## config.mk

```make
export PLATFORM = asap7
export DESIGN_NAME = clause_eval_engine
export DESIGN_NICKNAME = d
export VERILOG_FILES = /design/src/rtl/sat_pkg.sv /design/src/rtl/clause_lane_eval.sv /design/src/rtl/clause_eval_engine.sv
export SDC_FILE = /design/constraint.sdc
export NUM_CORES = 1
export LEC_CHECK = 0
export BUFFER_PORTS_ARGS = -buffer_cell BUFx2_ASAP7_75t_R
export CORE_UTILIZATION = 60
export CORNER = WC
export CTS_CLUSTER_DIAMETER = 40
export DETAILED_ROUTE_END_ITERATION = 12
export HOLD_SLACK_MARGIN = 3.0
export PLACE_DENSITY = 0.89
export SETUP_SLACK_MARGIN = 10.0
export SLEW_MARGIN = 20
export SYNTH_ARGS = -nofsm -noshare
export SYNTH_HDL_FRONTEND = slang
export SYNTH_SLANG_ARGS = --single-unit
```

## constraint.sdc

```tcl
# times in ps, capacitances in fF
create_clock -name clk -period 2370 [get_ports clk]
set_input_delay 237 -clock clk [delete_from_list [all_inputs] [get_ports clk]]
set_output_delay 237 -clock clk [all_outputs]
set_load 2 [all_outputs]
```

## src/rtl/sat_pkg.sv

```systemverilog
// Shared types for the clause evaluation datapath.
//   lit_val_t     literal value decoded from the assignment lookup
//   clause_res_t  per-clause and per-formula result encoding (matches the result port)
//   eval_state_t  engine control states
package sat_pkg;

    typedef enum logic [1:0] {
        LitFalse   = 2'b00,
        LitTrue    = 2'b01,
        LitUnknown = 2'b10
    } lit_val_t;

    typedef enum logic [1:0] {
        ResUnsat   = 2'b00,
        ResSat     = 2'b01,
        ResUnknown = 2'b10
    } clause_res_t;

    typedef enum logic [1:0] {
        StIdle,
        StRun,
        StDone
    } eval_state_t;

    // UNSAT dominates UNKNOWN, which dominates SAT.
    function automatic clause_res_t fold_result(input logic unsat, input logic unknown);
        if (unsat) begin
            return ResUnsat;
        end else if (unknown) begin
            return ResUnknown;
        end
        return ResSat;
    endfunction

endpackage

```

## src/rtl/clause_lane_eval.sv

```systemverilog
// Combinational evaluation of one clause of TERMS_PER_CLAUSE literals.
// Ports:
//   lits     in   packed literals, term t at [t*VALUE_WIDTH +: VALUE_WIDTH]
//   res      out  clause_res_t encoding: SAT if any TRUE, UNSAT if all FALSE, else UNKNOWN
//   is_unit  out  exactly one UNKNOWN literal and every other literal FALSE
module clause_lane_eval
    import sat_pkg::*;
#(
    parameter int unsigned TERMS_PER_CLAUSE = 3,
    parameter int unsigned VALUE_WIDTH      = 2
) (
    input  logic [TERMS_PER_CLAUSE*VALUE_WIDTH-1:0] lits,
    output logic [1:0]                              res,
    output logic                                    is_unit
);

    logic     any_true;
    logic     unk_one;   // at least one UNKNOWN
    logic     unk_many;  // at least two UNKNOWN
    lit_val_t lit;

    always_comb begin
        any_true = 1'b0;
        unk_one  = 1'b0;
        unk_many = 1'b0;
        lit      = LitFalse;
        for (int t = 0; t < TERMS_PER_CLAUSE; t++) begin
            // Both 10 and 11 decode as UNKNOWN.
            if (lits[t*VALUE_WIDTH +: VALUE_WIDTH] == '0) begin
                lit = LitFalse;
            end else if (lits[t*VALUE_WIDTH +: VALUE_WIDTH] == VALUE_WIDTH'(1)) begin
                lit = LitTrue;
            end else begin
                lit = LitUnknown;
            end
            case (lit)
                LitTrue:    any_true = 1'b1;
                LitUnknown: begin
                    unk_many = unk_many | unk_one;
                    unk_one  = 1'b1;
                end
                default: ;
            endcase
        end
        res     = fold_result(!any_true && !unk_one, !any_true && unk_one);
        is_unit = !any_true && unk_one && !unk_many;
    end

endmodule

```

## src/rtl/clause_eval_engine.sv

```systemverilog
// Streaming k-SAT formula evaluator. Consumes beats of LANES clauses, folds the per-clause
// results into a formula result and collects DPLL hints.
// Ports:
//   clk, rst                 clock, asynchronous active-high reset
//   start                    begin a new evaluation (honoured in IDLE only)
//   in_valid/in_ready        beat handshake; in_values, in_mask, in_last qualify the beat
//   out_valid/out_ready      result handshake; outputs held while out_valid && !out_ready
//   result                   00 UNSAT, 01 SAT, 10 UNKNOWN
//   conflict_idx             first all-FALSE clause
//   unknown_count            clauses with no TRUE and at least one UNKNOWN literal
//   unit_count, unit_idx     number of unit clauses and index of the first one
//   overflow_err             more than NUM_CLAUSES masked-in clauses seen since start
//   busy                     engine not idle
module clause_eval_engine
    import sat_pkg::*;
#(
    parameter int unsigned NUM_CLAUSES      = 64,
    parameter int unsigned LANES            = 8,
    parameter int unsigned TERMS_PER_CLAUSE = 3,
    parameter int unsigned VALUE_WIDTH      = 2,
    localparam int unsigned IDX_W = (NUM_CLAUSES > 1) ? $clog2(NUM_CLAUSES) : 1,
    localparam int unsigned CNT_W = $clog2(NUM_CLAUSES + 1),
    localparam int unsigned LANE_W = TERMS_PER_CLAUSE * VALUE_WIDTH
) (
    input  logic                    clk,
    input  logic                    rst,
    input  logic                    start,
    input  logic                    in_valid,
    output logic                    in_ready,
    input  logic [LANES*LANE_W-1:0] in_values,
    input  logic [LANES-1:0]        in_mask,
    input  logic                    in_last,
    output logic                    out_valid,
    input  logic                    out_ready,
    output logic [1:0]              result,
    output logic [IDX_W-1:0]        conflict_idx,
    output logic [CNT_W-1:0]        unknown_count,
    output logic [CNT_W-1:0]        unit_count,
    output logic [IDX_W-1:0]        unit_idx,
    output logic                    overflow_err,
    output logic                    busy
);

    eval_state_t state_q;
    logic [CNT_W-1:0] cnt_q, cnt_d;   // masked-in clauses accepted, saturates at NUM_CLAUSES
    logic             unsat_q, unsat_d;
    logic             unit_seen_q, unit_seen_d;
    logic [IDX_W-1:0] conflict_d, unit_idx_d;
    logic [CNT_W-1:0] unknown_d, unit_d;
    logic             ovf_d;

    logic [1:0] lane_res  [LANES];
    logic       lane_unit [LANES];

    for (genvar l = 0; l < LANES; l++) begin : g_lane
        clause_lane_eval #(
            .TERMS_PER_CLAUSE (TERMS_PER_CLAUSE),
            .VALUE_WIDTH      (VALUE_WIDTH)
        ) u_lane (
            .lits    (in_values[l*LANE_W +: LANE_W]),
            .res     (lane_res[l]),
            .is_unit (lane_unit[l])
        );
    end

    // Walk lanes in ascending order so the running count gives each clause its index and the
    // first-hit captures naturally prefer the lowest lane within a beat.
    always_comb begin
        cnt_d       = cnt_q;
        unsat_d     = unsat_q;
        unit_seen_d = unit_seen_q;
        conflict_d  = conflict_idx;
        unit_idx_d  = unit_idx;
        unknown_d   = unknown_count;
        unit_d      = unit_count;
        ovf_d       = overflow_err;
        for (int l = 0; l < LANES; l++) begin
            if (in_mask[l]) begin
                if (cnt_d == CNT_W'(NUM_CLAUSES)) begin
                    ovf_d = 1'b1;
                end else begin
                    if (lane_res[l] == ResUnsat && !unsat_d) begin
                        unsat_d    = 1'b1;
                        conflict_d = IDX_W'(cnt_d);
                    end
                    if (lane_res[l] == ResUnknown) begin
                        unknown_d = unknown_d + CNT_W'(1);
                    end
                    if (lane_unit[l]) begin
                        if (!unit_seen_d) begin
                            unit_idx_d = IDX_W'(cnt_d);
                        end
                        unit_seen_d = 1'b1;
                        unit_d      = unit_d + CNT_W'(1);
                    end
                    cnt_d = cnt_d + CNT_W'(1);
                end
            end
        end
    end

    always_ff @(posedge clk or posedge rst) begin
        if (rst) begin
            state_q       <= StIdle;
            cnt_q         <= '0;
            unsat_q       <= 1'b0;
            unit_seen_q   <= 1'b0;
            in_ready      <= 1'b0;
            out_valid     <= 1'b0;
            busy          <= 1'b0;
            result        <= 2'b00;
            conflict_idx  <= '0;
            unknown_count <= '0;
            unit_count    <= '0;
            unit_idx      <= '0;
            overflow_err  <= 1'b0;
        end else begin
            case (state_q)
                StIdle: begin
                    if (start) begin
                        state_q       <= StRun;
                        in_ready      <= 1'b1;
                        busy          <= 1'b1;
                        cnt_q         <= '0;
                        unsat_q       <= 1'b0;
                        unit_seen_q   <= 1'b0;
                        result        <= 2'b00;
                        conflict_idx  <= '0;
                        unknown_count <= '0;
                        unit_count    <= '0;
                        unit_idx      <= '0;
                        overflow_err  <= 1'b0;
                    end
                end
                StRun: begin
                    if (in_valid) begin
                        cnt_q         <= cnt_d;
                        unsat_q       <= unsat_d;
                        unit_seen_q   <= unit_seen_d;
                        conflict_idx  <= conflict_d;
                        unknown_count <= unknown_d;
                        unit_count    <= unit_d;
                        unit_idx      <= unit_idx_d;
                        overflow_err  <= ovf_d;
                        if (in_last) begin
                            // Overflowed clauses are unevaluated, so they can only degrade to UNKNOWN.
                            result    <= fold_result(unsat_d, (unknown_d != '0) || ovf_d);
                            out_valid <= 1'b1;
                            in_ready  <= 1'b0;
                            state_q   <= StDone;
                        end
                    end
                end
                StDone: begin
                    if (out_ready) begin
                        out_valid <= 1'b0;
                        busy      <= 1'b0;
                        state_q   <= StIdle;
                    end
                end
                default: begin
                    state_q   <= StIdle;
                    in_ready  <= 1'b0;
                    out_valid <= 1'b0;
                    busy      <= 1'b0;
                end
            endcase
        end
    end

endmodule

```

## asap7_excerpts/config.mk

```make
# Some lines of asap7/config.mk
# The design's config.mk overrides what is set with ?=.
export DONT_USE_CELLS          = *x1p*_ASAP7* *xp*_ASAP7*
export DONT_USE_CELLS          += SDF* ICG*
export IO_PLACER_H             ?= M4
export IO_PLACER_V             ?= M5
export PLACE_DENSITY ?= 0.60
export MIN_ROUTING_LAYER       ?= M2
export MIN_CLK_ROUTING_LAYER   ?= M4
export MAX_ROUTING_LAYER       ?= M7
```

## asap7_excerpts/tech.lef

```lef
# Some lines of asap7/lef/asap7_tech_1x_201209.lef
LAYER M2
  TYPE ROUTING ;
  DIRECTION HORIZONTAL ;
  WIDTH 0.018 ;
  PITCH 0.045 0.036 ;
END M2
LAYER M3
  TYPE ROUTING ;
  DIRECTION VERTICAL ;
  PITCH 0.036 ;
  WIDTH 0.018 ;
END M3
LAYER M4
  TYPE ROUTING ;
  DIRECTION HORIZONTAL ;
  PITCH 0.048 ;
  WIDTH 0.024 ;
END M4
LAYER M5
  TYPE ROUTING ;
  DIRECTION VERTICAL ;
  PITCH 0.048 ;
  WIDTH 0.024 ;
END M5
LAYER M6
  TYPE ROUTING ;
  DIRECTION HORIZONTAL ;
  PITCH 0.064 ;
  WIDTH 0.032 ;
END M6
LAYER M7
  TYPE ROUTING ;
  DIRECTION VERTICAL ;
  PITCH 0.064 ;
  WIDTH 0.032 ;
  TYPE ROUTING ;
  DIRECTION VERTICAL ;
END M7
# Some lines of asap7/lef/asap7sc7p5t_28_R_1x_220121a.lef
SITE asap7sc7p5t
  CLASS CORE ;
  SIZE 0.054 BY 0.270 ;
END asap7sc7p5t
```

## asap7_excerpts/setRC.tcl

```tcl
# Some lines of asap7/setRC.tcl
# Resistance in kohm and capacitance in fF, per um of wire. Final timing uses extracted values instead.
set_layer_rc -layer M2 -resistance 4.62311E-02 -capacitance 1.84542E-01
set_layer_rc -layer M3 -resistance 3.63251E-02 -capacitance 1.53955E-01
set_layer_rc -layer M4 -resistance 2.03083E-02 -capacitance 1.89434E-01
set_layer_rc -layer M5 -resistance 1.93005E-02 -capacitance 1.71593E-01
set_layer_rc -layer M6 -resistance 1.18619E-02 -capacitance 1.76146E-01
set_layer_rc -layer M7 -resistance 1.25311E-02 -capacitance 1.47030E-01
set_wire_rc -signal -resistance 3.23151E-02 -capacitance 1.73323E-01
set_wire_rc -clock -resistance 5.13971E-02 -capacitance 1.44549E-01
```

## asap7_excerpts/cells.lib

```liberty
/* Parts of the Liberty data used for synthesis and timing (excerpt, values as in the source). It
   holds, for a selection of cell families, the type with the most instances after synthesis of run
   1. It also covers part of the worst setup path after layout of run 1. Delay tables are given for
   some arcs of that path. All files have the units and conditions of the first. Other cells,
   attributes and tables are omitted. */
/* asap7/lib/NLDM/asap7sc7p5t_AO_RVT_SS_nldm_211120.lib.gz */
library (asap7sc7p5t_AO_RVT_SS_nldm_211120) {
  delay_model : table_lookup;
  capacitive_load_unit (1,ff);
  leakage_power_unit : "1pW";
  time_unit : "1ps";
  voltage_unit : "1V";
  nom_temperature : 100;
  nom_voltage : 0.63;
  operating_conditions (PVT_0P63V_100C) {
    process : 1;
    temperature : 100;
    voltage : 0.63;
  }
  cell (AO21x1_ASAP7_75t_R) {
    area : 0.08748;
    leakage_power () {
      value : 1595.57;
    }
    pin (Y) {
      direction : output;
      function : "(A1 * A2) + (B)";
    }
    pin (A1) {
      direction : input;
      capacitance : 0.514506;
    }
    pin (A2) {
      direction : input;
      capacitance : 0.528252;
    }
    pin (B) {
      direction : input;
      capacitance : 0.529141;
    }
  }
}
/* asap7/lib/NLDM/asap7sc7p5t_INVBUF_RVT_SS_nldm_220122.lib.gz */
library (asap7sc7p5t_INVBUF_RVT_SS_nldm_211120) {
  lu_table_template (delay_template_7x7_x1) {
    variable_1 : input_net_transition;
    variable_2 : total_output_net_capacitance;
  }
  cell (INVx1_ASAP7_75t_R) {
    area : 0.04374;
    leakage_power () {
      value : 707.158;
    }
    pin (Y) {
      direction : output;
      function : "!A";
      timing () {
        related_pin : "A";
        timing_sense : negative_unate;
        timing_type : combinational;
        cell_fall (delay_template_7x7_x1) {
          index_1 ("5, 10, 20, 40, 80, 160, 320");
          index_2 ("0.72, 1.44, 2.88, 5.76, 11.52, 23.04, 46.08");
          values ( \
            "8.10077, 11.6397, 18.61, 32.5206, 60.4052, 116.053, 227.272", \
            "10.0385, 13.475, 20.5114, 34.4091, 62.2385, 117.783, 229.035", \
            "13.3213, 17.2632, 24.2587, 38.2193, 66.037, 121.527, 232.688", \
            "17.9629, 23.5335, 31.9242, 45.8725, 73.6283, 129.002, 240.03", \
            "24.2246, 32.2549, 44.0278, 61.344, 89.3587, 144.255, 254.776", \
            "32.7812, 43.8698, 60.0924, 84.6722, 119.795, 176.055, 286.655", \
            "43.8774, 59.4999, 82.2933, 116.631, 166.354, 236.966, 349.355" \
          );
        }
      }
    }
    pin (A) {
      direction : input;
      capacitance : 0.578766;
    }
  }
}
/* asap7/lib/NLDM/asap7sc7p5t_SIMPLE_RVT_SS_nldm_211120.lib.gz */
library (asap7sc7p5t_SIMPLE_RVT_SS_nldm_211120) {
  lu_table_template (delay_template_7x7_x1) {
    variable_1 : input_net_transition;
    variable_2 : total_output_net_capacitance;
  }
  cell (NAND2x1_ASAP7_75t_R) {
    area : 0.08748;
    leakage_power () {
      value : 1019.9;
    }
    pin (Y) {
      direction : output;
      function : "(!A) + (!B)";
    }
    pin (A) {
      direction : input;
      capacitance : 0.924899;
    }
    pin (B) {
      direction : input;
      capacitance : 0.924444;
    }
  }
  cell (NOR3x1_ASAP7_75t_R) {
    area : 0.16038;
    pin (Y) {
      direction : output;
      function : "(!A * !B * !C)";
      timing () {
        related_pin : "B";
        timing_sense : negative_unate;
        timing_type : combinational;
        cell_rise (delay_template_7x7_x1) {
          index_1 ("5, 10, 20, 40, 80, 160, 320");
          index_2 ("0.72, 1.44, 2.88, 5.76, 11.52, 23.04, 46.08");
          values ( \
            "16.7035, 21.378, 30.6362, 49.0691, 85.875, 159.453, 306.579", \
            "18.1799, 22.8819, 32.1787, 50.6415, 87.4749, 161.027, 308.171", \
            "20.7815, 25.4844, 34.836, 53.3322, 90.1387, 163.71, 310.867", \
            "24.4651, 29.9431, 39.6699, 58.1185, 95.0361, 168.601, 315.728", \
            "28.5836, 35.424, 47.1628, 67.5522, 104.504, 178.196, 325.126", \
            "32.2866, 41.322, 56.4372, 81.2919, 122.679, 196.167, 343.224", \
            "33.5753, 45.9057, 66.2572, 98.0013, 149.621, 233.367, 381.518" \
          );
        }
      }
    }
    pin (A) {
      direction : input;
      capacitance : 1.23665;
    }
    pin (B) {
      direction : input;
      capacitance : 1.19875;
    }
    pin (C) {
      direction : input;
      capacitance : 1.15363;
    }
  }
  cell (XNOR2x2_ASAP7_75t_R) {
    area : 0.16038;
    leakage_power () {
      value : 3279.96;
    }
    pin (Y) {
      direction : output;
      function : "(A * B) + (!A * !B)";
    }
    pin (A) {
      direction : input;
      capacitance : 0.902191;
    }
    pin (B) {
      direction : input;
      capacitance : 0.858791;
    }
  }
}
```

# Yosys cells after proc, flatten, opt, wreduce, memory -nomap -nowiden
# Index checks and enable logic that the tools add are counted.
totals:
  regBits: 43
  wordCells: 629
  input_bits: 62
op_classes:
  add_sub_neg: 24
  muxes: 381
  eq_ne: 94
  n_bitwise: 11
  reduce_logical: 106
ops:
  columns: ["op", "count"]
  rows:
  - ["two-way mux 7 bit", 68]
  - ["two-way mux 6 bit", 59]
  - ["adder 7 x 1 -> 7 bit (second input constant)", 24]
  - ["two-way mux 2 bit", 82]
  - ["two-way mux 1 bit", 159]
  - ["== test 2 x 1 -> 1 bit (second input constant)", 49]
  - ["== test 2 bit (second input constant)", 33]
  - ["zero test 2 bit", 33]
  - ["== test 7 bit (second input constant)", 8]
  - ["case mux 7 bit (2 select lines)", 3]
  - ["logical AND 1 bit", 32]
  - ["zero test 1 bit", 32]
  - ["case mux 6 bit (2 select lines)", 2]
  - ["AND reduction 4 bit", 4]
  - ["case mux 1 bit (3 select lines)", 3]
  - ["!= test 2 bit (second input constant)", 4]
  - ["bitwise OR 1 bit", 8]
  - ["nonzero test 7 bit", 1]
  - ["case mux 1 bit (2 select lines)", 3]
  - ["case mux 2 bit (3 select lines)", 1]
  - ["AND reduction 3 bit", 2]
  - ["case mux 2 bit (2 select lines)", 1]
  - ["inverter 1 bit", 3]
  - ["nonzero test 2 bit", 1]
  - ["logical OR 1 bit", 1]

# Depth between registers and ports, before layout
# Gate-level depths: netlist of run 1.
logic_depth:
  ltp_word: 60
  mapped_depth: 27

# Cells and area by module
# Synthesis of run 1 repeated with hierarchy kept, for this count alone.
unflattened:
  cells_unflattened: 1065
  area_unflattened_um2: 123.186
by_module_without_submodules:
  columns: ["mod", "instances", "seq_area_each_um2", "area_per_inst_um2", "cells_each"]
  rows:
  - ["clause_eval_engine", 1, 16.300, 112.572, 945]
  - ["clause_lane_eval", 8, 0.000, 1.327, 15]

# Worst setup path after synthesis of run 1
# OpenSTA, ideal clock, no wires.
synth_path:
  path_type: "input to register"
  startpoint: "input in_mask[0]"
  endpoint: "register unit_count[6]"
  t_arrival_ps: 1383.7
  n_path_buf: 5
  stages: 26
  path_slack_ps: 953.3
  required_ps: 2337.0
  path_cell_list: "BUFx2 -> INVx1 -> OR4x1 -> OR3x1 -> AO33x2 -> BUFx6f -> OA21x2 -> AO211x2 -> OR3x1 -> AO32x1 -> BUFx6f -> OR3x1 -> NAND3x1 -> OR2x2 -> BUFx3 -> NOR2x1 -> AND4x1 -> FAx1 -> XOR2x2 -> XNOR2x2 -> XNOR2x2 -> XNOR2x2 -> AND3x2 -> XNOR2x1 -> AO32x1 -> BUFx3"
synth_between:
  elab_chain_cells: 31
  word_cells_on_any_way: 57
synth_lines:
  columns: ["element", "line", "source"]
  rows:
  - ["from (decl)", "clause_eval_engine.sv:31", "input logic [LANES-1:0] in_mask,"]
  - ["two-way mux 7 bit", "clause_eval_engine.sv:78", "if (in_mask[l]) begin"]
  - ["adder 7 x 1 -> 7 bit", "clause_eval_engine.sv:94", "unit_d = unit_d + CNT_W'(1);"]
  - ["two-way mux 7 bit", "clause_eval_engine.sv:89", "if (lane_unit[l]) begin"]
  - ["two-way mux 7 bit", "clause_eval_engine.sv:79", "if (cnt_d == CNT_W'(NUM_CLAUSES)) begin"]
  - ["two-way mux 7 bit", "clause_eval_engine.sv:78", null]
  - ["adder 7 x 1 -> 7 bit", "clause_eval_engine.sv:94", null]
  - ["two-way mux 7 bit", "clause_eval_engine.sv:89", null]
  - ["two-way mux 7 bit", "clause_eval_engine.sv:79", null]
  - ["[15 not listed]", null, null]
  - ["two-way mux 7 bit", "clause_eval_engine.sv:79", null]
  - ["two-way mux 7 bit", "clause_eval_engine.sv:78", null]
  - ["adder 7 x 1 -> 7 bit", "clause_eval_engine.sv:94", null]
  - ["two-way mux 7 bit", "clause_eval_engine.sv:89", null]
  - ["two-way mux 7 bit", "clause_eval_engine.sv:79", null]
  - ["two-way mux 7 bit (*)", "clause_eval_engine.sv:78", null]
  - ["two-way mux 7 bit (*)", "clause_eval_engine.sv:136", "if (in_valid) begin"]
  - ["case mux 7 bit (2 select lines) (*)", "clause_eval_engine.sv:118", "case (state_q)"]
  - ["to (signal assigned)", "clause_eval_engine.sv:142", "unit_count <= unit_d;"]
  - ["to (decl)", "clause_eval_engine.sv:38", "output logic [CNT_W-1:0] unit_count,"]
# Mark *: on every way between the ends. The rest lies on a longest branch, timed or not. The select of a mux whose other input is x is not followed.
# A chain may end at the register's enable or synchronous reset.

# Final worst setup path of run 1
layout_path:
  startpoint: "register cnt_q[0]"
  endpoint: "register conflict_idx[2]"
layout_between:
  elab_chain_cells: 40
  word_cells_on_any_way: 88
layout_lines:
  columns: ["element", "line", "source"]
  rows:
  - ["from (decl)", "clause_eval_engine.sv:45", "logic [CNT_W-1:0] cnt_q, cnt_d;"]
  - ["from (signal assigned)", "clause_eval_engine.sv:137", "cnt_q <= cnt_d;"]
  - ["branches (longest 37 deep; another with adder 7 x 1 -> 7 bit)", null, null]
  - ["two-way mux 6 bit (*)", "clause_eval_engine.sv:78", null]
  - ["two-way mux 6 bit (*)", "clause_eval_engine.sv:136", null]
  - ["case mux 6 bit (2 select lines) (*)", "clause_eval_engine.sv:118", null]
  - ["to (signal assigned)", "clause_eval_engine.sv:140", "conflict_idx <= conflict_d;"]
  - ["to (decl)", "clause_eval_engine.sv:36", "output logic [IDX_W-1:0] conflict_idx,"]
# Mark *: on every way between the ends. The select of a mux whose other input is x is not followed.

# The excerpt's cells in the synthesized netlist of run 1
synth_cells_by_type:
  columns: ["lib_cell", "count", "total_area_um2"]
  rows:
  - ["INVx1", 108, 4.724]
  - ["AO21x1", 94, 8.223]
  - ["XNOR2x2", 77, 12.349]
  - ["NAND2x1", 59, 5.161]
  - ["NOR3x1", 12, 1.925]
  - ["other types (47)", 666, 86.649]
  - ["all cells", 1016, 119.031]

# Cell delays on the worst setup path of the routed design of run 1
# Loads are pin plus wire capacitance. Wire resistance can move a delay away from a plain table lookup.
layout_path_start:
  path_type: "register to register"
  launch_clk_at_ps: 82.8
layout_path_arcs:
  columns: ["lib_cell", "pins", "edge_in_out", "input_wire_delay_ps", "input_transition_ps", "fanout", "output_load_fF", "cell_delay_ps"]
  rows:
  - ["DFFASRHQNx1", "CLK to QN", "rise to rise", 0.0, 40.1, 10, 9.07, 153.1]
  - ["INVx1", "A to Y", "rise to fall", 1.0, 153.0, 5, 4.80, 74.1]
  - ["OR4x1", "A to Y", "fall to fall", 1.1, 89.8, 7, 5.73, 102.0]
  - ["AO21x1", "A1 to Y", "fall to fall", 0.6, 74.9, 5, 4.06, 66.6]
  - ["NAND2x1", "B to Y", "fall to rise", 0.3, 51.9, 10, 8.40, 78.7]
  - ["AOI21x1", "B to Y", "rise to fall", 0.7, 140.9, 9, 6.79, 76.4]
  - ["AO21x1", "A1 to Y", "fall to fall", 0.6, 86.5, 5, 5.33, 75.0]
  - ["NOR3x1", "B to Y", "fall to rise", 0.2, 63.9, 11, 9.25, 85.6]
  - ["NOR3x1", "C to Y", "rise to fall", 1.3, 148.7, 13, 9.69, 114.5]
  - ["NOR2x1", "B to Y", "fall to rise", 0.9, 137.1, 4, 2.37, 50.8]
  - ["AND3x1", "C to Y", "rise to rise", 0.1, 69.7, 2, 1.50, 52.2]
  - ["AND3x1", "A to Y", "rise to rise", 0.2, 31.8, 13, 11.42, 110.7]
  - ["NOR3x1", "A to Y", "rise to fall", 0.3, 176.0, 14, 9.96, 118.7]
  - ["OR3x1", "C to Y", "fall to fall", 1.1, 142.9, 4, 4.02, 84.0]
  - ["NOR3x1", "B to Y", "fall to rise", 0.3, 55.5, 9, 7.12, 70.2]
  - ["OR5x1", "E to Y", "rise to rise", 0.9, 117.1, 5, 3.22, 77.0]
  - ["AND2x2", "B to Y", "rise to rise", 0.4, 55.0, 4, 2.42, 46.4]
  - ["AO32x1", "B1 to Y", "rise to rise", 0.2, 26.3, 1, 0.72, 39.7]
  - ["AO21x1", "B to Y", "rise to rise", 0.1, 22.5, 1, 0.57, 24.7]
  - ["AO32x1", "A3 to Y", "rise to rise", 0.0, 15.4, 1, 0.60, 34.7]
layout_path_end:
  t_arrival_ps: 1628.2
  required_ps: 2425.7
  path_slack_ps: 797.5

==> impl_results.md, run 1 <==
* GP Congestion at 0.645
* IO Port Bufs at 93
* Async SR Flop Fraction at 100%
* Starting Density at a little over 60%
* Drt pass-1 iters at 4
* Die area at 259 um^2
* Post-synthesis sequential area ratio at 13.7%
* GRT Residual Overflow at 0
* DR vias/cell at 8.62
* Int Power at approximately 0.09 mW
* Ys Warns at 1
* Share of cells above drive strength 1 at between 30% and 40%
* Cell variety after synth at 52
* Logic pwr share at between 70% and 80%
* M3 routed WL at 1570 um
* Peak Freq at 636 MHz
* DRT iter0 DRCs at 271
* Final Setup Violations at 0
* CP Data Required Time at about 2400 ps
* Synth top area share at a little over an eighth
* Setup CP Type: reg2reg
* Dpl hpwl at 2460 um
* Cts repair resizes at 0
* Worst-path clk slew at 41 ps
* Relative slew slack at 34.2%
* Slack of the critical path at ~800 ps
* Worst path arrival time at 1628 ps
* Fin cells at about 1.2k
* Root buf cell: BUFx4
* Net Sw Power at around 0.089 mW
* Clock sink count at 43
* Most frequent cells in the layout: INVx1 (107), BUFx2 (96), AO21x1 (94)
* Via count at about 10k
* Setup Skew at 5.65 ps
* GR Util All Layers at 13.4%
* FF+latch area at 16.3 um^2
* Main synth FF type: DFFASRHQNx1
* Fin. max-slew vios at 0
* Commonest non-fill, non-tap cell in the layout: INVx1
* Crit share post-route at about two thirds
* Cell Rows at 51
* Area growth syn-to-layout at 6.22%
* Core box area at 193 um^2
* Pre-CTS setup slack at 767 ps
* # diodes at 0
* Die X at 16.1 um
* Post-detailed-route wirelength per cell at 2.51 um
* Final Hold Viols at 0
* Post-route ant nets at 0
* Die H at 16.1 um
* Status: finished, final reports clean
* CTS tree: built
* # IOs at 94
* DR WL M4 at between 300 and 400 um
* Maximum VDD drop at 0.000680 V
* TritonCTS Buffers at 5
* Crit path capture type: flop
* Total Nets Final at 1160
* Power share of the clock group at 5.9%
* Cell taking the most area after synthesis: DFFASRHQNx1
* Reg power frac at 15.8%
* LEAKAGE at 1500 nW
* CTS HTree Levels at 2
* Minimum clock period at 1572 ps
* Detailed-route DRC error count at 0
* Synthesized area at 119 um^2
* Hold Path Class: reg2reg
* Utilization after layout at roughly 65%
* Yosys reg bits at 43
* CP startpoint kind: flop
* Routed wire length at roughly 3000 um
* Sw Ratio at roughly half
* Syn_area_per_cell at 0.117 um^2
* M2 wire length at approximately 900 um
* RSZ-0062 raised after global routing: false
* Max_cap viols at 0
* Clock Tree Buf Depth at 2
* Setup TNS at 0 ps
* Number of global-route vias before repair at slightly above 9k
* Post-CTS Setup Inserts at 0
* Fillers at about 1.1k
* Worst-Skew Late Latency at ~84 ps
* Hold-fix buffers, CTS at 0
* Area contributors post-synth: DFFASRHQNx1 (14%), XNOR2x2 (10%), AO21x1 (6.9%)
* Worst-path fanout max at 14
* First-pass GRT wire length at 4580 um
* Largest net degree at the start of global routing at 31
* Worst slew pin tran at 211 ps
* Post-Syn Instances at 1016
* Dpl cells at 1189
* Power Dens Cells at 1440 nW/um^2
* WHS at 88.6 ps
* Footprint of the multi-input gates at 92.5 um^2
metrics by stage:
stage | area [um^2] | total power [mW]
after global routing | 126 | 0.187
after floorplan | 121 | 0.152
after global placement | 125 | 0.167
after detailed placement | 125 | 0.168
after CTS | 126 | 0.179
final | 126 | 0.182
flip-flops by register name, indices dropped and copies added (netlist names):
name           cells
busy               1
state_q            2
conflict_idx       6
unit_count         7
out_valid          1
result             2
cnt_q              7
unknown_count      7
in_ready           1
unit_seen_q        1
unit_idx           6
overflow_err       1
unsat_q            1
cell usage after synthesis, types with 6 or more instances:
| master | instances |
|---|---|
| INVx1 | 108 |
| OR5x1 | 7 |
| XOR2x2 | 23 |
| OAI22x1 | 12 |
| AO32x1 | 33 |
| XNOR2x2 | 77 |
| MAJx2 | 10 |
| AO21x1 | 94 |
| BUFx3 | 9 |
| NOR3x1 | 12 |
| OA211x2 | 37 |
| OA31x2 | 9 |
| NAND3x1 | 9 |
| OAI21x1 | 13 |
| NOR2x1 | 35 |
| OA21x2 | 35 |
| AND4x1 | 21 |
| AOI211x1 | 21 |
| OR3x1 | 56 |
| AO221x1 | 11 |
| AOI21x1 | 19 |
| AND3x1 | 54 |
| BUFx2 | 50 |
| AND2x2 | 57 |
| BUFx6f | 6 |
| DFFASRHQNx1 | 43 |
| AO22x1 | 7 |
| OR2x2 | 24 |
| NAND2x1 | 59 |
| OR4x1 | 13 |
cells by family (layout without fill, tap and decap cells):
group	Yosys count	count (layout)	share of synthesized area (%)
simple gates	358	358	28.9
compound gates	323	323	33.2
other cells	1	43	0.0367
buf+inv	174	213	8.53
fa+ha+maj	12	12	1.45
xor+xnor	105	105	14.2
flops	43	43	13.7
metal layers:
metal  global-route usage, %  vias up  part of all wire [%]
M1                         -     3772                     -
M2                      29.8     5518                    30
M3                      29.7      925                    52
M4                      1.72      118                    13
M5                      3.33        2                   3.9
M6                         0        0                  0.10
M7                         0        -                     0
cell type report:
cell class,instances,share of cell area [%]
multi-input combinational,798,73.2
clock buffer,7,0.623
tie,43,1.49
clock inverter,1,0.0692
timing repair buffer,97,5.64
sequential,43,12.9
tap,102,2.35
inverter,108,3.75
power by group through the flow:
stage                     Combinational (mW)  Clock, mW  Sequential [mW]
after floorplan                        0.128          0           0.0242
after global placement                 0.138          0           0.0287
after detailed placement               0.139          0           0.0288
after CTS                              0.140     0.0106           0.0285
after global routing                   0.147     0.0110           0.0290
final                                  0.142     0.0107           0.0288
critical path, stage by stage (launching register included):
cell and delay, ps:
DFFASRHQNx1 153, INVx1 74, OR4x1 102, AO21x1 67
NAND2x1 79, AOI21x1 76, AO21x1 75, NOR3x1 86
NOR3x1 114, NOR2x1 51, AND3x1 52, AND3x1 111
NOR3x1 119, OR3x1 84, NOR3x1 70, OR5x1 77
AND2x2 46, AO32x1 40, AO21x1 25, AO32x1 35
final timing paths:
| kind | from | to | slack (ps) | cells after the start |
|---|---|---|---|---|
| min in group asynchronous | rst | in_ready | 165 | 2 |
| max | cnt_q[0] | conflict_idx[2] | 798 | 19 |
| max in group asynchronous | rst | unit_idx[2] | 2037 | 3 |
| min reg2reg | unknown_count[5] | unknown_count[5] | 89 | 1 |
| max reg2reg | cnt_q[0] | conflict_idx[2] | 798 | 19 |
| min | unknown_count[5] | unknown_count[5] | 89 | 1 |
No activity file was read; power rests on OpenSTA's default activity.
==> run 2, diff against run 1 <==
--- a/config.mk
+++ b/config.mk
@@ -6,12 +6,12 @@
 export NUM_CORES = 1
 export LEC_CHECK = 0
 export BUFFER_PORTS_ARGS = -buffer_cell BUFx2_ASAP7_75t_R
-export CORE_UTILIZATION = 60
+export CORE_UTILIZATION = 55
 export CORNER = WC
 export CTS_CLUSTER_DIAMETER = 40
 export DETAILED_ROUTE_END_ITERATION = 12
 export HOLD_SLACK_MARGIN = 3.0
-export PLACE_DENSITY = 0.89
+export PLACE_DENSITY = 0.86
 export SETUP_SLACK_MARGIN = 10.0
 export SLEW_MARGIN = 20
 export SYNTH_ARGS = -nofsm -noshare
==> constraint.sdc (replaced) <==
# times in ps, capacitances in fF
create_clock -name clk -period 1355 [get_ports clk]
set_input_delay 135.5 -clock clk [delete_from_list [all_inputs] [get_ports clk]]
set_output_delay 135.5 -clock clk [all_outputs]
set_load 2 [all_outputs]
==> impl_results.md, run 2 (synthesis gave the netlist of run 1 again) <==
* Worst path arrival time at 1383 ps (-246 ps)
* Share of cells above drive strength 1 at 40.0% (+2.4 points)
* Most frequent cells in the layout: BUFx2 (127), INVx1 (107), AO21x1 (92)
* Design area at 130 um^2 (+2.6%)
* Core box area at 213 um^2 (+10%)
* RSZ-0062 raised after global routing: false
* Final Hold Viols at 0 (unchanged)
* Worst-path fanout max at 9 (-5)
* CTS tree: built
* CP max stage delay at 126 ps (-27 ps)
* CP Data Required Time at 1412 ps (-1014 ps)
* Crit share post-route at 97.9% (+32 points)
* Maximum VDD drop at 0.00115 V (+69%)
* Root buf cell: BUFx4
* Area growth syn-to-layout at 8.98%
* Pwr Total at 0.324 mW (+78%)
* CP max stage cell: DFFASRHQNx1
* DR WL M4 at 400 um (+1.3%)
* WHS at 63.7 ps (-24.9 ps)
* First-pass GRT wire length at 4640 um (+1.4%)
* Die H at 16.7 um (+3.9%)
* Hold Path Class: in2async
* Number of global-route vias before repair at 9202 (+1.6%)
* Starting Density at 55.8% (-5.8 points)
* Hold-fix buffers, CTS at 0 (unchanged)
* Post-detailed-route wirelength per cell at 2.43 um (-3.1%)
* Power Dens Cells at 2490 nW/um^2 (+73%)
* Drt pass-1 iters at 4 (unchanged)
* GR Util All Layers at 12.6% (-0.87 points)
* Most frequent CP cell: XNOR2x2
* Max_cap viols at 0 (unchanged)
* RR Endpoint: unit_count[6]
* LEAKAGE at 1560 nW (+4.2%)
* Detailed-route DRC error count at 0 (unchanged)
* Minimum clock period at 1326 ps (-247 ps)
* GP Congestion at 0.614 (-4.8%)
* Total Nets Final at 1197 (+3.2%)
* CP startpoint kind: flop
* Worst reg2reg setup slack at 29 ps (-768 ps)
* Worst-Skew Late Latency at 84 ps (about the same)
* Setup CP Type: reg2reg
* Crit path capture type: flop
* M3 routed WL at 1550 um (-1.6%)
* Clock sink count at 43 (unchanged)
* Pre-CTS setup slack at 19.3 ps (-748 ps)
* Status: finished, final reports clean
* Utilization after layout at 60.8% (-4.6 points)
* Cell Rows at 54 (+5.9%)
* Die area at 279 um^2 (+7.9%)
* Setup TNS at 0 ps (unchanged)
* Final Setup Violations at 0 (unchanged)
* # IOs at 94 (unchanged)
* Setup Skew at 6.48 ps (+0.828 ps)
* DR vias/cell at 8.34 (-3.2%)
* TritonCTS Buffers at 5 (unchanged)
* Biggest regs: cnt_q (7), unit_count (7), unknown_count (7)
* Fin cells at 1242 (+3.6%)
* Dpl hpwl at 2510 um (+1.9%)
* DRT iter0 DRCs at 341 (+26%)
* Commonest non-fill, non-tap cell in the layout: BUFx2
* Family with the most delay on the worst path: simple AND/OR/NAND/NOR gates
* Routed wire length at 3020 um (+0.40%)
* Relative slew slack at 32.9% (-1.3 points)
* Slack of the critical path at 29.1 ps (-768 ps)
* M2 wire length at 979 um (+6.9%)
* Post-route ant nets at 0 (unchanged)
* Worst slew pin tran at 215 ps (+4.24 ps)
* Die X at 16.7 um (+3.9%)
* Worst-path clk slew at 40 ps (about the same)
* # diodes at 0 (unchanged)
* Via count at 10.4k (+0.25%)
* Dpl cells at 1224 (+2.9%)
* Largest net degree at the start of global routing at 31 (unchanged)
* Reg2Reg Depth at 22 (+3)
* DP Area at 128 um^2 (+1.9%)
* WP buf/inv at 1 (unchanged)
* Clock Tree Buf Depth at 2 (unchanged)
* Fin. max-slew vios at 0 (unchanged)
* Peak Freq at 754 MHz (+19%)
* Worst-path cell chain: BUFx6f, NAND2x1, OR4x1, AO21x1, OA33x2, XNOR2x1, OR4x1, OR3x1, AO32x2, OR3x1, NAND3x1, OR2x2, NOR2x1, AND4x1, FAx1, XOR2x2, XNOR2x2, XNOR2x2, XNOR2x2, AND3x2, XNOR2x1, AO32x1
* FF-to-FF Start: cnt_q[1]
* GRT Residual Overflow at 0 (unchanged)
* CTS HTree Levels at 2 (unchanged)
* IO Port Bufs at 93 (unchanged)
run 2: cell type report:
class / count / area (um^2)
multi-input combinational: 798 / 92.6
clock inverter: 1 / 0.0875
clock buffer: 7 / 0.787
tie: 43 / 1.88
tap: 108 / 3.15
inverter: 108 / 4.74
fill: 1103 / 83.6
sequential: 43 / 16.3
timing repair buffer: 134 / 10.2
run 2: metal layers:
metal	up-vias	GRT usage, %	share of wire (%)
M1	3846	-	-
M2	5555	28.5	32
M3	867	27.3	51
M4	93	2.21	13
M5	0	2.52	3.0
M6	0	0	0
M7	-	0	0
run 2: what timing repair did:
action	4_1_cts	5_1_grt
resized for setup	0	4
setup buffers	0	6
endpoints found under the setup margin	0	5
hold endpoints to repair	0	0
run 2: where the power goes:
group          internal, mW  total (mW)  switching [mW]
sequential           0.0358      0.0464          0.0105
clock               0.00850      0.0183         0.00980
combinational         0.121       0.259           0.136
run 2: how the worst max path moves through the flow:
stage	start	to	slack, ps	cells after the start
2_1_floorplan	in_mask[0]	unit_count[6]	40	26
4_1_cts	cnt_q[3]	unit_count[6]	15	22
5_1_grt	cnt_q[3]	unit_count[6]	10	24
3_3_place_gp	in_mask[0]	result[0]	47	21
6_report	cnt_q[1]	unit_count[6]	29	22
3_5_place_dp	cnt_q[3]	unit_count[6]	19	22
==> run 3, diff against run 2 <==
--- a/config.mk
+++ b/config.mk
@@ -12,6 +12,7 @@
 export DETAILED_ROUTE_END_ITERATION = 12
 export HOLD_SLACK_MARGIN = 3.0
 export PLACE_DENSITY = 0.86
+export RECOVER_POWER = 25
 export SETUP_SLACK_MARGIN = 10.0
 export SLEW_MARGIN = 20
 export SYNTH_ARGS = -nofsm -noshare
==> impl_results.md, run 3 (synthesis gave the netlist of run 1 again) <==
* GR Util All Layers at 12.6% (unchanged)
* Relative slew slack at 32.7% (-0.11 points)
* Area growth syn-to-layout at 8.97% (about the same)
* DR vias/cell at 8.34 (unchanged)
* Worst path arrival time at 1383 ps (about the same)
* Slack of the critical path at 29.1 ps (unchanged)
* CP startpoint kind: flop
* CP Data Required Time at 1412 ps (about the same)
* Hold-fix buffers, CTS at 0 (unchanged)
* Maximum VDD drop at 0.00115 V (unchanged)
* Worst slew pin tran at 215 ps (+0.362 ps)
* # IOs at 94 (unchanged)
* Worst-path fanout max at 9 (unchanged)
* Crit path capture type: flop
* Hold endpoint: state_q[1]
* TritonCTS Buffers at 5 (unchanged)
* Status: finished, final reports clean
* Core box area at 213 um^2 (unchanged)
* Starting Density at 55.8% (unchanged)
* Clock Tree Buf Depth at 2 (unchanged)
* Root buf cell: BUFx4
* Power Dens Cells at 2500 nW/um^2 (about the same)
* Routed wire length at 3020 um (unchanged)
* Final Hold Viols at 0 (unchanged)
* Gr busiest metal: M2
* CP max stage cell: DFFASRHQNx1
* Post-route ant nets at 0 (unchanged)
* Clock sink count at 43 (unchanged)
* Pwr Total at 0.324 mW (about the same)
* Number of global-route vias before repair at 9202 (unchanged)
* Worst reg2reg setup slack at 29 ps (about the same)
* First-pass GRT wire length at 4640 um (unchanged)
* CP max stage delay at 126 ps (about the same)
* M4 Track Usage GR at 2.21% (unchanged)
* Setup TNS at 0 ps (unchanged)
* Reg2Reg Depth at 22 (unchanged)
* M3 Use GR at 27.3% (unchanged)
* Fillers at 1102 (-0.091%)
* CTS HTree Levels at 2 (unchanged)
* Share of cells above drive strength 1 at 39.9% (-0.088 points)
* Peak Freq at 754 MHz (unchanged)
* Post-detailed-route wirelength per cell at 2.43 um (unchanged)
* Commonest non-fill, non-tap cell in the layout: BUFx2
* Die X at 16.7 um (unchanged)
* Largest net degree at the start of global routing at 31 (unchanged)
* Detailed-route DRC error count at 0 (unchanged)
* DRT iter0 DRCs at 341 (unchanged)
* Drt pass-1 iters at 4 (unchanged)
* Max_cap viols at 0 (unchanged)
* Total Nets Final at 1197 (unchanged)
* RSZ-0062 raised after global routing: false
* CP startpoint: cnt_q[1]
* Dpl hpwl at 2510 um (unchanged)
* Most frequent CP cell: XNOR2x2
* GRT Residual Overflow at 0 (unchanged)
* Setup CP Type: reg2reg
* GP Congestion at 0.614 (unchanged)
* Most frequent cells in the layout: BUFx2 (127), INVx1 (108), AO21x1 (92)
* Fin. max-slew vios at 0 (unchanged)
* Die H at 16.7 um (unchanged)
* IO Port Bufs at 93 (unchanged)
* Worst-Skew Late Latency at 84 ps (about the same)
* Final Setup Violations at 0 (unchanged)
* FF-to-FF Start: cnt_q[1]
* M2 usage at 28.5% (unchanged)
* Biggest regs: cnt_q (7), unit_count (7), unknown_count (7)
* Crit share post-route at 97.9% (unchanged)
* Worst-path clk slew at 38 ps (-2 ps)
* Worst-path cell chain: BUFx6f, NAND2x1, OR4x1, AO21x1, OA33x2, XNOR2x1, OR4x1, OR3x1, AO32x2, OR3x1, NAND3x1, OR2x2, NOR2x1, AND4x1, FAx1, XOR2x2, XNOR2x2, XNOR2x2, XNOR2x2, AND3x2, XNOR2x1, AO32x1
* RR Endpoint: unit_count[6]
* CTS tree: built
* Pre-CTS setup slack at 19.3 ps (unchanged)
* Minimum clock period at 1326 ps (unchanged)
* Die area at 279 um^2 (unchanged)
* Via count at 10.4k (unchanged)
* HP Start: out_ready
* # diodes at 0 (unchanged)
* Hold Crit Depth at 3
* Setup Skew at 6.48 ps (unchanged)
* Cell Rows at 54 (unchanged)
* LEAKAGE at 1560 nW (about the same)
* Hold Path Class: in2reg
-- run 3: changes by cell type in the layout (fill, tap and decap cells not counted) --
cell	before	now
INVx2	1	0
INVx1	107	108
-- run 3: per-layer routing --
| layer | vias up | wire length, um |
|---|---|---|
| M1 | 3846 | - |
| M6 | 0 | 0 |
| M7 | - | 0 |
| M4 | 93 | 400 |
| M5 | 0 | 90 |
| M2 | 5555 | 979 |
| M3 | 867 | 1550 |
-- run 3: worst max path at each step --
stage                    end  slack (ps)  depth (start not counted)
2_1_floorplan  unit_count[6]          40                         26
3_3_place_gp       result[0]          47                         21
3_5_place_dp   unit_count[6]          19                         22
4_1_cts        unit_count[6]          15                         22
5_1_grt        unit_count[6]          10                         24
6_report       unit_count[6]          29                         22
-- run 3: repair_timing --
item	4_1_cts	5_1_grt
setup buffers	0	6
setup endpoints to repair	0	5
resized for setup	0	4
-- run 3: area by class of cell --
class / count / area (um^2) / area share, %
Multi-Input combinational cell: 798 / 92.6 / 71.4
Sequential cell: 43 / 16.3 / 12.6
Timing Repair Buffer: 134 / 10.2 / 7.85
Inverter: 108 / 4.72 / 3.64
Tap cell: 108 / 3.15 / 2.43
Tie cell: 43 / 1.88 / 1.45
Clock buffer: 7 / 0.787 / 0.607
Clock inverter: 1 / 0.0875 / 0.0674
-- run 3: worst max-delay path: cells and delay by family (launching register included) --
family                   cells  cell delay, ps
AND/OR/NAND/NOR             10             542
XOR/XNOR                     6             291
AO/OA/AOI/OAI                4             241
flip-flops                   1             126
adder cells (fa/ha/maj)      1              45
buffers and inverters        1              44
-- run 3: report_power, final --
part / total, mW / internal [mW] / switching, mW
Clock: 0.0183 / 0.00850 / 0.00980
Combinational: 0.259 / 0.121 / 0.136
Sequential: 0.0464 / 0.0358 / 0.0105
-- run 3: metrics by stage --
stage | std cells | util [%] | cell area (um^2) | hold WS, ps
after floorplan | 1058 | - | 121 | 79.2
after global placement | 1224 | 59.8 | 128 | 84.6
after detailed placement | 1224 | 59.8 | 128 | 82.6
after CTS | 1232 | 60.3 | 129 | 64.2
after global routing | 1242 | 60.8 | 130 | 79.6
final | 1242 | 60.8 | 130 | 84.4
